File: config.mk
export PLATFORM = asap7
export DESIGN_NAME = qspi_mem_bridge
export DESIGN_NICKNAME = d
export VERILOG_FILES = /design/src/rtl/qspi_bridge_pkg.sv /design/src/rtl/qspi_mem_bridge.sv
export SDC_FILE = /design/constraint.sdc
export NUM_CORES = 1
export LEC_CHECK = 0
export BUFFER_PORTS_ARGS = -buffer_cell BUFx2_ASAP7_75t_R
export CELL_PAD_IN_SITES_DETAIL_PLACEMENT = 1
export CELL_PAD_IN_SITES_GLOBAL_PLACEMENT = 2
export CORE_AREA = 3 3 17.8 18
export CORNER = TC
export CTS_BUF_LIST = BUFx8_ASAP7_75t_R
export CTS_CLUSTER_DIAMETER = 5
export DETAILED_ROUTE_END_ITERATION = 16
export DIE_AREA = 0 0 20.8 21
export GPL_TIMING_DRIVEN = 0
export PLACE_DENSITY_LB_ADDON = 0.1
export SYNTH_ARGS = -nofsm -noshare
export SYNTH_HDL_FRONTEND = slang
export SYNTH_SLANG_ARGS = --single-unit
File: constraint.sdc
# times in ps, capacitances in fF
create_clock -name clk -period 270 [get_ports clk]
set_input_delay 40.5 -clock clk [delete_from_list [all_inputs] [get_ports clk]]
set_output_delay 40.5 -clock clk [all_outputs]
set_load 1 [all_outputs]
File: src/rtl/qspi_bridge_pkg.sv
// Shared types for qspi_mem_bridge: FSM states, request size codes,
// default address width and the size -> last-byte-index helper.
package qspi_bridge_pkg;

    localparam int DEF_ADDR_W = 25;

    localparam logic [1:0] SIZE_B = 2'd0;
    localparam logic [1:0] SIZE_H = 2'd1;
    localparam logic [1:0] SIZE_W = 2'd2;

    typedef enum logic [2:0] {
        IDLE,
        START,
        RD,
        WR,
        STOP,
        HOLD
    } state_t;

    // Size code 3 behaves as a word.
    function automatic logic [1:0] last_idx(input logic [1:0] size);
        unique case (size)
            SIZE_B:  return 2'd0;
            SIZE_H:  return 2'd1;
            default: return 2'd3;
        endcase
    endfunction

endpackage

File: src/rtl/qspi_mem_bridge.sv
// qspi_mem_bridge: CPU word/half/byte requests -> byte-serial qspi_controller txns.
// Define QSPI_SEQ_READ_EN to keep a finished read open (HOLD) for sequential reads.
module qspi_mem_bridge
    import qspi_bridge_pkg::*;
#(
    parameter int ADDR_W = DEF_ADDR_W,
    parameter int DATA_W = 32
) (
    input  logic              clk,
    input  logic              rstn,
    input  logic [ADDR_W-1:0] req_addr,
    input  logic [1:0]        req_size,
    input  logic              req_read,
    input  logic              req_write,
    input  logic [DATA_W-1:0] req_wdata,
    output logic              req_ready,
    output logic              rsp_valid,
    output logic [DATA_W-1:0] rsp_rdata,
    output logic [ADDR_W-1:0] qc_addr,
    output logic [7:0]        qc_wbyte,
    output logic              qc_start_read,
    output logic              qc_start_write,
    output logic              qc_stall_txn,
    output logic              qc_stop_txn,
    input  logic [7:0]        qc_rbyte,
    input  logic              qc_data_ready,
    input  logic              qc_data_req,
    input  logic              qc_busy
);

    state_t            r_state;
    state_t            w_next;
    logic [ADDR_W-1:0] r_addr;
    logic [1:0]        r_last;
    logic [1:0]        r_idx;
    logic [DATA_W-1:0] r_wdata;
    logic [DATA_W-1:0] r_rdata;
    logic              r_rd;
    logic              r_pend;
    logic              r_rsp;

    logic              w_req;
    logic              w_load;
    logic              w_seq;
    logic              w_replay;
    logic              w_at_last;
    logic              w_rd_byte;
    logic              w_wr_step;
    logic [2:0]        w_sel;

`ifdef QSPI_SEQ_READ_EN
    logic [ADDR_W-1:0] r_next;
    logic              w_match;

    assign w_match = req_read && (req_addr == r_next)
                     && (req_addr[ADDR_W-1 -: 2] == r_addr[ADDR_W-1 -: 2]);
`endif

    assign w_req     = req_read | req_write;
    assign w_at_last = (r_idx == r_last);
    assign w_rd_byte = (r_state == RD) && qc_data_ready;
    assign w_wr_step = (r_state == WR) && qc_data_req;

    // The controller takes the current byte when it raises data_req,
    // so the following byte must already be on the bus in that cycle.
    assign w_sel    = {1'b0, r_idx} + {2'b00, qc_data_req};
    assign qc_wbyte = 8'(r_wdata >> {w_sel, 3'b000});

    assign qc_addr   = r_addr;
    assign rsp_valid = r_rsp;
    assign rsp_rdata = r_rdata;

    always_comb begin
        w_next         = r_state;
        req_ready      = 1'b0;
        qc_start_read  = 1'b0;
        qc_start_write = 1'b0;
        qc_stall_txn   = 1'b0;
        qc_stop_txn    = 1'b0;
        w_load         = 1'b0;
        w_seq          = 1'b0;
        w_replay       = 1'b0;
        unique case (r_state)
            IDLE: begin
                req_ready = !qc_busy && !r_pend;
                if (r_pend && !qc_busy) begin
                    w_replay = 1'b1;
                    w_next   = START;
                end else if (req_ready && w_req) begin
                    w_load = 1'b1;
                    w_next = START;
                end
            end
            START: begin
                if (qc_busy) begin
                    w_next = r_rd ? RD : WR;
                end else begin
                    qc_start_read  = r_rd;
                    qc_start_write = !r_rd;
                end
            end
            RD: begin
                qc_stall_txn = w_at_last;
                if (qc_data_ready && w_at_last) begin
`ifdef QSPI_SEQ_READ_EN
                    w_next = HOLD;
`else
                    w_next = STOP;
`endif
                end
            end
            WR: begin
                if (qc_data_req && w_at_last) w_next = STOP;
            end
            STOP: begin
                qc_stop_txn = 1'b1;
                if (!qc_busy) w_next = IDLE;
            end
`ifdef QSPI_SEQ_READ_EN
            HOLD: begin
                qc_stall_txn = 1'b1;
                req_ready    = 1'b1;
                if (w_req) begin
                    w_load = 1'b1;
                    if (w_match) begin
                        w_seq  = 1'b1;
                        w_next = RD;
                    end else begin
                        w_next = STOP;
                    end
                end
            end
`endif
            default: w_next = IDLE;
        endcase
    end

    always_ff @(posedge clk or negedge rstn) begin
        if (!rstn) r_state <= IDLE;
        else       r_state <= w_next;
    end

    always_ff @(posedge clk or negedge rstn) begin
        if (!rstn) begin
            r_addr  <= '0;
            r_last  <= '0;
            r_idx   <= '0;
            r_wdata <= '0;
            r_rdata <= '0;
            r_rd    <= 1'b0;
            r_pend  <= 1'b0;
            r_rsp   <= 1'b0;
        end else begin
            r_rsp <= 1'b0;
            if (w_load) begin
                r_addr  <= req_addr;
                r_last  <= last_idx(req_size);
                r_wdata <= req_wdata;
                r_rd    <= req_read;
                r_rdata <= '0;
                r_idx   <= '0;
                // A non-sequential request taken in HOLD is replayed after STOP.
                r_pend  <= (r_state == HOLD) && !w_seq;
            end else if (w_replay) begin
                r_pend <= 1'b0;
            end
            if (w_rd_byte) begin
                r_rdata[{r_idx, 3'b000} +: 8] <= qc_rbyte;
                r_idx <= w_at_last ? 2'd0 : r_idx + 2'd1;
                r_rsp <= w_at_last;
            end
            if (w_wr_step) begin
                r_idx <= w_at_last ? 2'd0 : r_idx + 2'd1;
            end
            if ((r_state == STOP) && !qc_busy && !r_rd && !r_pend) begin
                r_rsp <= 1'b1;
            end
        end
    end

`ifdef QSPI_SEQ_READ_EN
    always_ff @(posedge clk or negedge rstn) begin
        if (!rstn) begin
            r_next <= '0;
        end else if (w_rd_byte && w_at_last) begin
            r_next <= r_addr + ADDR_W'(r_last) + ADDR_W'(1);
        end
    end
`endif

endmodule

==> results.py, run 1 <==
metrics = {
    "cells_and_area": {
        "finish.utilization_pct": 43.4,
        "register_area_sq_um": 37.1,
        "mostFrequentLayoutCell": "BUFx2",
        "nets": 819,
        "final_cells": 857,
        "multi_input_area_sq_um": 26.9,
        "mostFrequentLayoutCells": "151 x BUFx2, 98 x DFFASRHQNx1, 98 x TIEHIx1, 75 x AO21x1, 72 x INVx1",
        "drive_gt1_share_pct": 38.6,
        "antenna_cells": 0,
        "n_fill_cell": 1409,
        "area_growth_pct": 32.2,
    },
    "timing": {
        "clock_skew_ps": 3.33,
        "worst_slew_pin_slew_ps": 124,
        "holdWs_ps": 3.01,
        "setup_viol": 12,
        "worst_slack_ps": -67.1,
        "rsz0062_at_grt": "true",
        "period_minus_slack_ps": 337,
        "fmax_mhz": 2970,
        "slew_viol_final": 0,
        "timing_hold_violations_final": 0,
        "period_share_pct": 125,
        "slew_headroom_pct": 61.4,
    },
    "global_route": {
        "grt_overflow": 0,
        "grt_pass1_wl_mm": 3.11,
        "grt_usage_pct": 5.73,
        "grt_max_degree": 41,
        "grt_pass1_vias": 5304,
    },
    "critical_path": {
        "cp.required_ps": 230,
        "crit_type": "reg2out",
        "critPathArrivalTime_ps": 297,
        "start_kind": "flip-flop",
        "r2r_cells": 8,
        "cp_max_fo": 4,
        "crit_path_end_kind": "output pin",
        "r2r_start": "r_state[0]$_DFFE_PN0P_",
        "r2r_setup_slack_ps": -2,
        "reg2reg_to": "rsp_rdata[29]$_DFF_PN0_",
    },
    "hold_path": {
        "hold_class": "in2reg",
        "min-delay-start": "req_wdata[27]",
        "min_path_cells": 2,
        "min_to": "r_wdata[27]$_DFFE_PN0P_",
    },
    "logic_synthesis": {
        "synth_top_area_share_pct": 52.7,
        "synthSimpleGateAreaFrac_pct": 18.8,
        "synth_area_leaders": "DFFASRHQNx1 53%, AO21x1 9.4%, AND2x2 5.5%",
        "synth_compound_area_share_pct": 18.4,
        "synthArstFlopShare_pct": 100,
        "ys_ff_latch": 98,
        "yosysSeqAreaShare_pct": 52.7,
        "synthCells": 477,
        "synthAdderAreaFrac_pct": 0,
        "synth_comb_area_leader": "simple AND/OR/NAND/NOR gates",
        "yosys_warnings": 1,
        "synthFlopType": "DFFASRHQNx1",
        "syn-mean-instance-area_sq_um": 0.148,
        "synth_cell_types": 33,
        "syn_area_sq_um": 70.5,
        "synth_xor_area_share_pct": 0.683,
        "yosysTopAreaCell": "DFFASRHQNx1",
    },
    "power": {
        "ir_drop_mv": 4.81,
        "power_density_mw_per_mm2": 23800,
        "leakagePower_nw": 67.5,
    },
    "drt": {
        "drt_wl_total_mm": 2.09,
        "wl_per_cell_microns": 2.44,
        "dr.pass1.iters": 2,
        "drc_errors": 0,
        "num_vias": 5338,
        "drtAntennaViolNets": 0,
        "viasPerCell": 6.23,
        "drtIter0Drc": 84,
    },
    "placement": {
        "place.gp.congestion": 0.533,
        "placed_cells": 828,
        "preCtsSetupSlack_ps": -34.1,
        "portBuffers": 144,
        "dp_hpwl_mm": 1.67,
    },
    "clock_tree": {
        "cts_buffers": 9,
        "clk_pin_slew_ps": 21,
        "cts_tree": "built",
        "clockRootBuffer": "BUFx8",
        "h-tree-depth": 3,
        "clock_latency_ps": 55,
        "cts_sinks": 98,
        "ctsLongestPathBuffers": 2,
    },
    "run_status": {
        "violations": "negative setup slack",
        "status": "finished, violations left",
    },
    "run": {
        "drv_cap": 0,
    },
    "floorplanning": {
        "rows": 54,
        "core_sq_um": 215,
        "initial_utilization_pct": 32.8,
        "io_pins": 145,
        "die_w_microns": 20.8,
        "dieArea_sq_um": 437,
        "die_h_microns": 21,
    },
}
[state kept, by name, indices dropped and copies added, names as in the netlist]
register,count
r_rd,1
r_state,3
r_wdata,32
r_idx,2
rsp_valid,1
rsp_rdata,32
r_last,2
qc_addr,25
[logic make-up after synthesis]
kind of cell    after synthesis
other cells                   1
buf+inv                     104
xor+xnor                      3
compound gates              128
flops                        98
simple gates                143
[through the flow]
stage	total power, mW	instance area [sq um]	setup TNS [ps]
floorplan	1.57	74.7	0
global placement	1.88	88.4	-248
detailed placement	1.90	89.1	-254
CTS	2.23	92.4	-611
global route	2.33	93.2	-760
finish	2.22	93.2	-571
[power by group]
part | internal (mW) | switching, mW
Clock | 0.125 | 0.160
Sequential | 0.667 | 0.0917
Combinational | 0.625 | 0.547
Total | 1.42 | 0.799
[Yosys cell counts, drive strengths merged, types with 3 or more instances]
master     instances
AO22               8
AND5               4
OR3               10
XNOR2              3
NAND2             15
NOR2              28
AND4               5
AOI21              3
INV               75
OAI21              8
AND3              30
AND2              45
BUF               29
OA211             17
AO21              76
DFFASRHQN         98
OR2                3
AO32               9
OA21               5
[metal layers]
metal  routed length (microns)  share of wire [%]  GRT usage, %
M7                           0                  0             0
M6                           0                  0             0
M5                         177                8.5          3.14
M4                         219                 10          2.83
M3                         915                 44          10.8
M2                         776                 37          11.5
[what timing repair did]
action	in CTS	in global routing
hold buffers	1	4
setup buffers	8	2
endpoints found under the hold margin	20	4
resized for setup	20	7
pin swaps	13	2
setup endpoints to repair	12	48
[worst max path at each step]
stage	start	end	slack, ps	depth (start not counted)
global placement	r_idx[0]$_DFFE_PN0P_	qc_wbyte[3]	-34	6
global route	r_idx[0]$_DFFE_PN0P_	qc_wbyte[7]	-78	6
detailed placement	r_idx[0]$_DFFE_PN0P_	qc_wbyte[4]	-34	6
floorplan	r_idx[0]$_DFFE_PN0P_	qc_wbyte[3]	3	5
CTS	r_idx[0]$_DFFE_PN0P_	qc_wbyte[7]	-72	6
finish	r_idx[0]$_DFFE_PN0P_	qc_wbyte[1]	-67	6
[area by class of cell]
| class | instances | area share, % |
|---|---|---|
| Clock inverter | 6 | 0.563 |
| Multi-Input combinational cell | 274 | 28.9 |
| Sequential cell | 98 | 39.9 |
| Buffer | 28 | 3.60 |
| Timing Repair Buffer | 161 | 13.8 |
| Tap cell | 108 | 3.38 |
| Clock buffer | 9 | 1.69 |
| Tie cell | 98 | 4.60 |
| Inverter | 75 | 3.60 |
[worst max-delay path: stages (launching register included)]
cell and delay [ps]:
DFFASRHQNx1 76, XNOR2x2 43, BUFx4f 23, NAND2x1 8, OA211x2 34, OA211x2 33, BUFx2 22
Note: power is estimated with default switching activity, not from simulation.
==> run 2, diff against run 1 <==
Settings changed: RECOVER_POWER set to 50.
==> run 2 against run 1 <==
  * The run still ends with negative setup slack unresolved
  * Via count hardly changed
  * Sequential cell count unchanged
  * Register-to-register slack hardly changed
  * Routed wire length is the same
  * Critical path depth unchanged
  * Worst hold slack about the same
  * Setup slack is essentially flat
  * Final cell count is the same
  * Sequential share of layout area rose by 0.27 points
  * Clock skew is essentially flat
  * Non-clock buffer count unchanged
  * Maximum frequency barely moved
==> results.py, run 2 (same netlist as run 1, synthesis figures left out) <==
metrics = {
    "drt": {
        "drtAntennaViolNets": 0,
        "num_vias": 5333,
        "drc_errors": 0,
        "wl_per_cell_microns": 2.44,
        "wl_m3_microns": 916,
        "drt_wl_total_mm": 2.09,
        "drtIter0Drc": 83,
        "drt-m2-wl_microns": 778,
        "m4_length_microns": 216,
        "viasPerCell": 6.22,
        "dr.pass1.iters": 2,
    },
    "floorplanning": {
        "io_pins": 145,
        "die_h_microns": 21,
        "rows": 54,
        "dieArea_sq_um": 437,
        "initial_utilization_pct": 32.8,
        "core_sq_um": 215,
        "die_w_microns": 20.8,
    },
    "power": {
        "power_density_mw_per_mm2": 23900,
        "leakagePower_nw": 66.3,
        "ir_drop_mv": 4.81,
    },
    "global_route": {
        "grt_overflow": 0,
        "grt_max_degree": 41,
        "grt_pass1_wl_mm": 3.11,
        "grt_pass1_vias": 5304,
        "grt_usage_pct": 5.73,
    },
    "run_status": {
        "status": "finished, violations left",
        "violations": "negative setup slack",
    },
    "cells_and_area": {
        "finalInstanceArea_sq_um": 92.6,
        "nets": 819,
        "drive_gt1_share_pct": 38.6,
        "antenna_cells": 0,
        "mostFrequentLayoutCells": "154 x BUFx2, 98 x DFFASRHQNx1, 98 x TIEHIx1, 75 x AO21x1, 72 x INVx1",
        "mostFrequentLayoutCell": "BUFx2",
        "area_growth_pct": 31.3,
        "n_fill_cell": 1414,
    },
    "critical_path": {
        "start_kind": "flip-flop",
        "crit_type": "reg2out",
        "critPathArrivalTime_ps": 297,
        "crit_path_end_kind": "output pin",
        "r2r_cells": 8,
        "cp_max_fo": 4,
        "cp.required_ps": 230,
    },
    "timing": {
        "period_minus_slack_ps": 337,
        "clock_skew_ps": 3.33,
        "worst_slew_pin_slew_ps": 195,
        "fmax_mhz": 2970,
        "worst_slack_ps": -67.1,
        "slew_headroom_pct": 39.0,
        "slew_viol_final": 0,
        "period_share_pct": 125,
        "rsz0062_at_grt": "true",
        "setup_viol": 12,
        "timing_hold_violations_final": 0,
    },
    "hold_path": {
        "hold_class": "in2reg",
        "min_path_cells": 2,
    },
    "placement": {
        "placed_cell_area_sq_um": 89.1,
        "portBuffers": 144,
        "place.gp.congestion": 0.533,
        "preCtsSetupSlack_ps": -34.1,
        "dp_hpwl_mm": 1.67,
    },
    "clock_tree": {
        "clockRootBuffer": "BUFx8",
        "clock_latency_ps": 55,
        "cts_sinks": 98,
        "ctsLongestPathBuffers": 2,
        "cts_tree": "built",
        "h-tree-depth": 3,
        "clk_pin_slew_ps": 21,
        "cts_buffers": 9,
    },
    "run": {
        "drv_cap": 0,
    },
}
[run 2: cell type report]
cell class	instances	area, sq um	share of cell area, %
multi-input cells	274	26.9	29.1
clock buffers	9	1.57	1.70
tie cells	98	4.29	4.63
flip-flops and latches	98	37.1	40.1
clock inverters	6	0.525	0.567
repair buffers	161	12.2	13.2
inverters	75	3.35	3.62
well taps	108	3.15	3.40
plain buffers	28	3.35	3.62
[run 2: worst max-delay path, stage by stage (launching register included)]
cell,delay (ps)
DFFASRHQNx1,76
XNOR2x2,43
BUFx4f,23
NAND2x1,8
OA211x2,34
OA211x2,33
BUFx2,22
[run 2: path summary, 6_finish.rpt]
path / endpoint / startpoint / slack [ps]
worst max register to register: rsp_rdata[29]$_DFF_PN0_ / r_state[0]$_DFFE_PN0P_ / -2
min in group asynchronous: rsp_rdata[9]$_DFF_PN0_ / rstn / 17
max in group asynchronous: r_wdata[29]$_DFFE_PN0P_ / rstn / 101
worst max-delay path: qc_wbyte[1] / r_idx[0]$_DFFE_PN0P_ / -67
worst min register to register: rsp_rdata[27]$_DFF_PN0_ / rsp_rdata[27]$_DFF_PN0_ / 67
worst min-delay path: r_wdata[27]$_DFFE_PN0P_ / req_wdata[27] / 3
[run 2: where the power goes]
group	switching, mW	internal (mW)
combinational	0.547	0.622
sequential	0.0917	0.668
clock	0.160	0.125
[run 2: layer usage]
layer | share of wire (%) | vias up | GRT usage [%]
M4 | 10 | 111 | 2.83
M5 | 8.5 | 2 | 3.14
M2 | 37 | 2958 | 11.5
M1 | - | 2009 | -
M7 | 0 | - | 0
M3 | 44 | 253 | 10.8
M6 | 0 | 0 | 0
[run 2: stage by stage]
step	power, mW	std cells	TNS (ps)	util, %	hold WS [ps]
floorplan	1.57	574	0	-	19.3
global placement	1.88	826	-248	41.1	65.2
detailed placement	1.90	828	-254	41.5	57.8
CTS	2.23	851	-611	43.0	0.838
global route	2.32	857	-760	43.1	0.139
finish	2.21	857	-571	43.1	3.01
[run 2: timing repair]
item | 4_1_cts | 5_1_grt
resized for setup | 20 | 7
hold buffers | 1 | 4
pin swaps | 13 | 2
endpoints found under the hold margin | 20 | 4
setup buffers | 8 | 2
endpoints found under the setup margin | 12 | 48
==> run 3, diff against run 2 <==
Settings changed: ABC_AREA set to 1, CORE_AREA 3 3 17.8 18 to 3 3 18.4 18.6, DIE_AREA 0 0 20.8 21 to 0 0 21.4 21.6, PLACE_DENSITY set to 0.86, PLACE_DENSITY_LB_ADDON 0.1 to not set.
==> run 3 against run 2 <==
  * The run still ends with negative setup slack unresolved
  * Power is 3.3% lower
  * Largest cell class unchanged
  * Non-clock buffer count is 10 higher
  * Sequential share of layout area is 2.1 points lower
  * Maximum frequency hardly changed
  * Worst hold slack better by 0.17 ps
  * Utilization is 0.89 points lower
==> results.py, run 3 <==
metrics = {
    "cells_and_area": {
        "area_growth_pct": 31.3,
        "finalInstanceArea_sq_um": 97.8,
        "drive_gt1_share_pct": 31.1,
        "mostFrequentLayoutCells": "159 x BUFx2, 101 x INVx1, 98 x DFFASRHQNx1, 98 x TIEHIx1, 96 x AO21x1",
        "mostFrequentLayoutCell": "BUFx2",
        "antenna_cells": 0,
        "nets": 888,
        "final_cells": 931,
    },
    "logic_synthesis": {
        "yosysSeqAreaShare_pct": 49.9,
        "synthArstFlopShare_pct": 100,
        "synth_common_cells": "101 x INVx1, 98 x DFFASRHQNx1, 96 x AO21x1",
        "synth_cell_types": 30,
        "syn-mean-instance-area_sq_um": 0.138,
        "syn_area_sq_um": 74.5,
        "synth_area_leaders": "DFFASRHQNx1 50%, AO21x1 11%, INVx1 5.9%",
        "synthFlopType": "DFFASRHQNx1",
        "synth_top_area_share_pct": 49.9,
        "synth_most_common_cell": "INVx1",
        "ys_ff_latch": 98,
        "yosys_warnings": 1,
        "yosysTopAreaCell": "DFFASRHQNx1",
        "synthCells": 538,
    },
    "timing": {
        "clock_skew_ps": 2.97,
        "slew_headroom_pct": 46.1,
        "worst_slack_ps": -67.1,
        "timing_hold_violations_final": 0,
        "worst_slew_pin_slew_ps": 172,
        "period_share_pct": 125,
        "period_minus_slack_ps": 337,
        "setup_viol": 13,
        "slew_viol_final": 0,
        "rsz0062_at_grt": "true",
        "fmax_mhz": 2970,
    },
    "floorplanning": {
        "die_h_microns": 21.6,
        "initial_utilization_pct": 32.1,
        "die_w_microns": 21.4,
        "core_sq_um": 232,
        "io_pins": 145,
        "dieArea_sq_um": 462,
        "rows": 56,
    },
    "run_status": {
        "violations": "negative setup slack",
        "status": "finished, violations left",
    },
    "drt": {
        "m4_length_microns": 257,
        "viasPerCell": 6.02,
        "wl_m3_microns": 938,
        "wl_per_cell_microns": 2.31,
        "dr.pass1.iters": 4,
        "drtAntennaViolNets": 0,
        "drc_errors": 0,
        "drt_wl_total_mm": 2.15,
        "drtIter0Drc": 142,
        "num_vias": 5601,
        "drt-m2-wl_microns": 744,
    },
    "global_route": {
        "grt_max_degree": 37,
        "grt_usage_pct": 5.49,
        "grt_pass1_vias": 5479,
        "grt_pass1_wl_mm": 3.14,
        "grt_overflow": 0,
    },
    "critical_path": {
        "critPathArrivalTime_ps": 297,
        "cp_max_fo": 5,
        "cp.required_ps": 230,
        "crit_type": "reg2out",
        "crit_path_end_kind": "output pin",
        "start_kind": "flip-flop",
    },
    "clock_tree": {
        "cts_sinks": 98,
        "clockRootBuffer": "BUFx8",
        "ctsLongestPathBuffers": 2,
        "cts_buffers": 9,
        "clk_pin_slew_ps": 19,
        "h-tree-depth": 3,
        "cts_tree": "built",
        "clock_latency_ps": 55,
    },
    "hold_path": {
        "hold_class": "in2reg",
    },
    "power": {
        "power_density_mw_per_mm2": 21900,
        "leakagePower_nw": 72.1,
        "ir_drop_mv": 6.02,
        "p_total_mw": 2.14,
    },
    "placement": {
        "placed_cell_area_sq_um": 93.2,
        "preCtsSetupSlack_ps": -38.9,
        "dp_hpwl_mm": 1.71,
        "placed_cells": 893,
        "place.gp.congestion": 0.536,
        "portBuffers": 144,
    },
    "run": {
        "drv_cap": 0,
    },
}
run 3: cell count changes in the layout (fill, tap and decap cells not counted), sizes merged, moves of 5 or more:
| cell | delta |
|---|---|
| AND2 | -39 |
| NAND2 | +33 |
| INV | +30 |
| OAI21 | +26 |
| AO21 | +20 |
| AND3 | +17 |
| OA211 | -17 |
| AOI21 | +16 |
| BUF | +12 |
| OR3 | -9 |
| AO22 | -8 |
| AO32 | -8 |
| OA21 | +7 |
| AND4 | -5 |
run 3: layout make-up:
class	instances	area [sq um]
buffer	31	3.27
tap	112	3.27
fill	1578	134
multi-input combinational	302	29.9
tie	98	4.29
timing repair buffer	168	12.8
clock buffer	11	1.92
inverter	106	4.81
sequential	98	37.1
clock inverter	5	0.350
run 3: metal layers:
metal,up-vias,global-route usage [%],part of all wire (%)
M7,-,0,0
M6,0,0,0
M5,4,3.51,9.6
M4,109,3.10,12
M3,290,9.99,44
M2,3045,10.6,35
M1,2153,-,-
run 3: kinds of logic after synthesis:
logic type	count (synthesis)	share of synthesized area [%]
other	1	0.0587
buffers and inverters	137	10.3
XOR/XNOR	3	0.646
AO/OA/AOI/OAI	164	21.9
flip-flops	98	49.9
AND/OR/NAND/NOR	135	17.2
run 3: worst max-delay path, cell delays in order, from the launching register on:
cell and delay [ps]:
DFFASRHQNx1 61, BUFx6f 25, INVx5 9, NAND2x2 11, XOR2x2 42, BUFx6f 21, OA21x2 23, OAI21x1 11
AOI21x1 14, BUFx3 22
run 3: path summary, 6_finish.rpt:
path,start,to,slack [ps],cells past startpoint
max in group asynchronous,rstn,r_wdata[10]$_DFFE_PN0P_,30,4
worst max register to register,r_idx[0]$_DFFE_PN0P_,r_state[1]$_DFFE_PN0P_,-13,10
worst max-delay path,r_idx[0]$_DFFE_PN0P_,qc_wbyte[5],-67,9
min in group asynchronous,rstn,rsp_rdata[16]$_DFF_PN0_,18,2
worst min-delay path,req_size[0],r_last[0]$_DFFE_PN0P_,3,3
worst min register to register,rsp_rdata[18]$_DFF_PN0_,rsp_rdata[18]$_DFF_PN0_,56,1
run 3: timing repair:
item | CTS | global route
pin swaps | 7 | 8
hold buffers | 1 | 0
gates resized for setup | 17 | 9
endpoints found under the hold margin | 30 | 0
setup endpoints to repair | 78 | 60
cloned | 1 | 0
setup buffers | 9 | 11
run 3: per-stage QoR:
stage | TNS (ps) | util [%] | hold WS [ps]
2_1_floorplan | 0 | - | 19.3
4_1_cts | -563 | 41.9 | 0.0400
3_3_place_gp | -914 | 39.9 | 56.3
5_1_grt | -696 | 42.2 | 1.32
6_report | -542 | 42.2 | 3.18
3_5_place_dp | -1072 | 40.2 | 56.9
run 3: report_power, final:
part / internal [mW] / switching (mW)
clock network: 0.145 / 0.151
registers: 0.624 / 0.0811
logic: 0.549 / 0.590
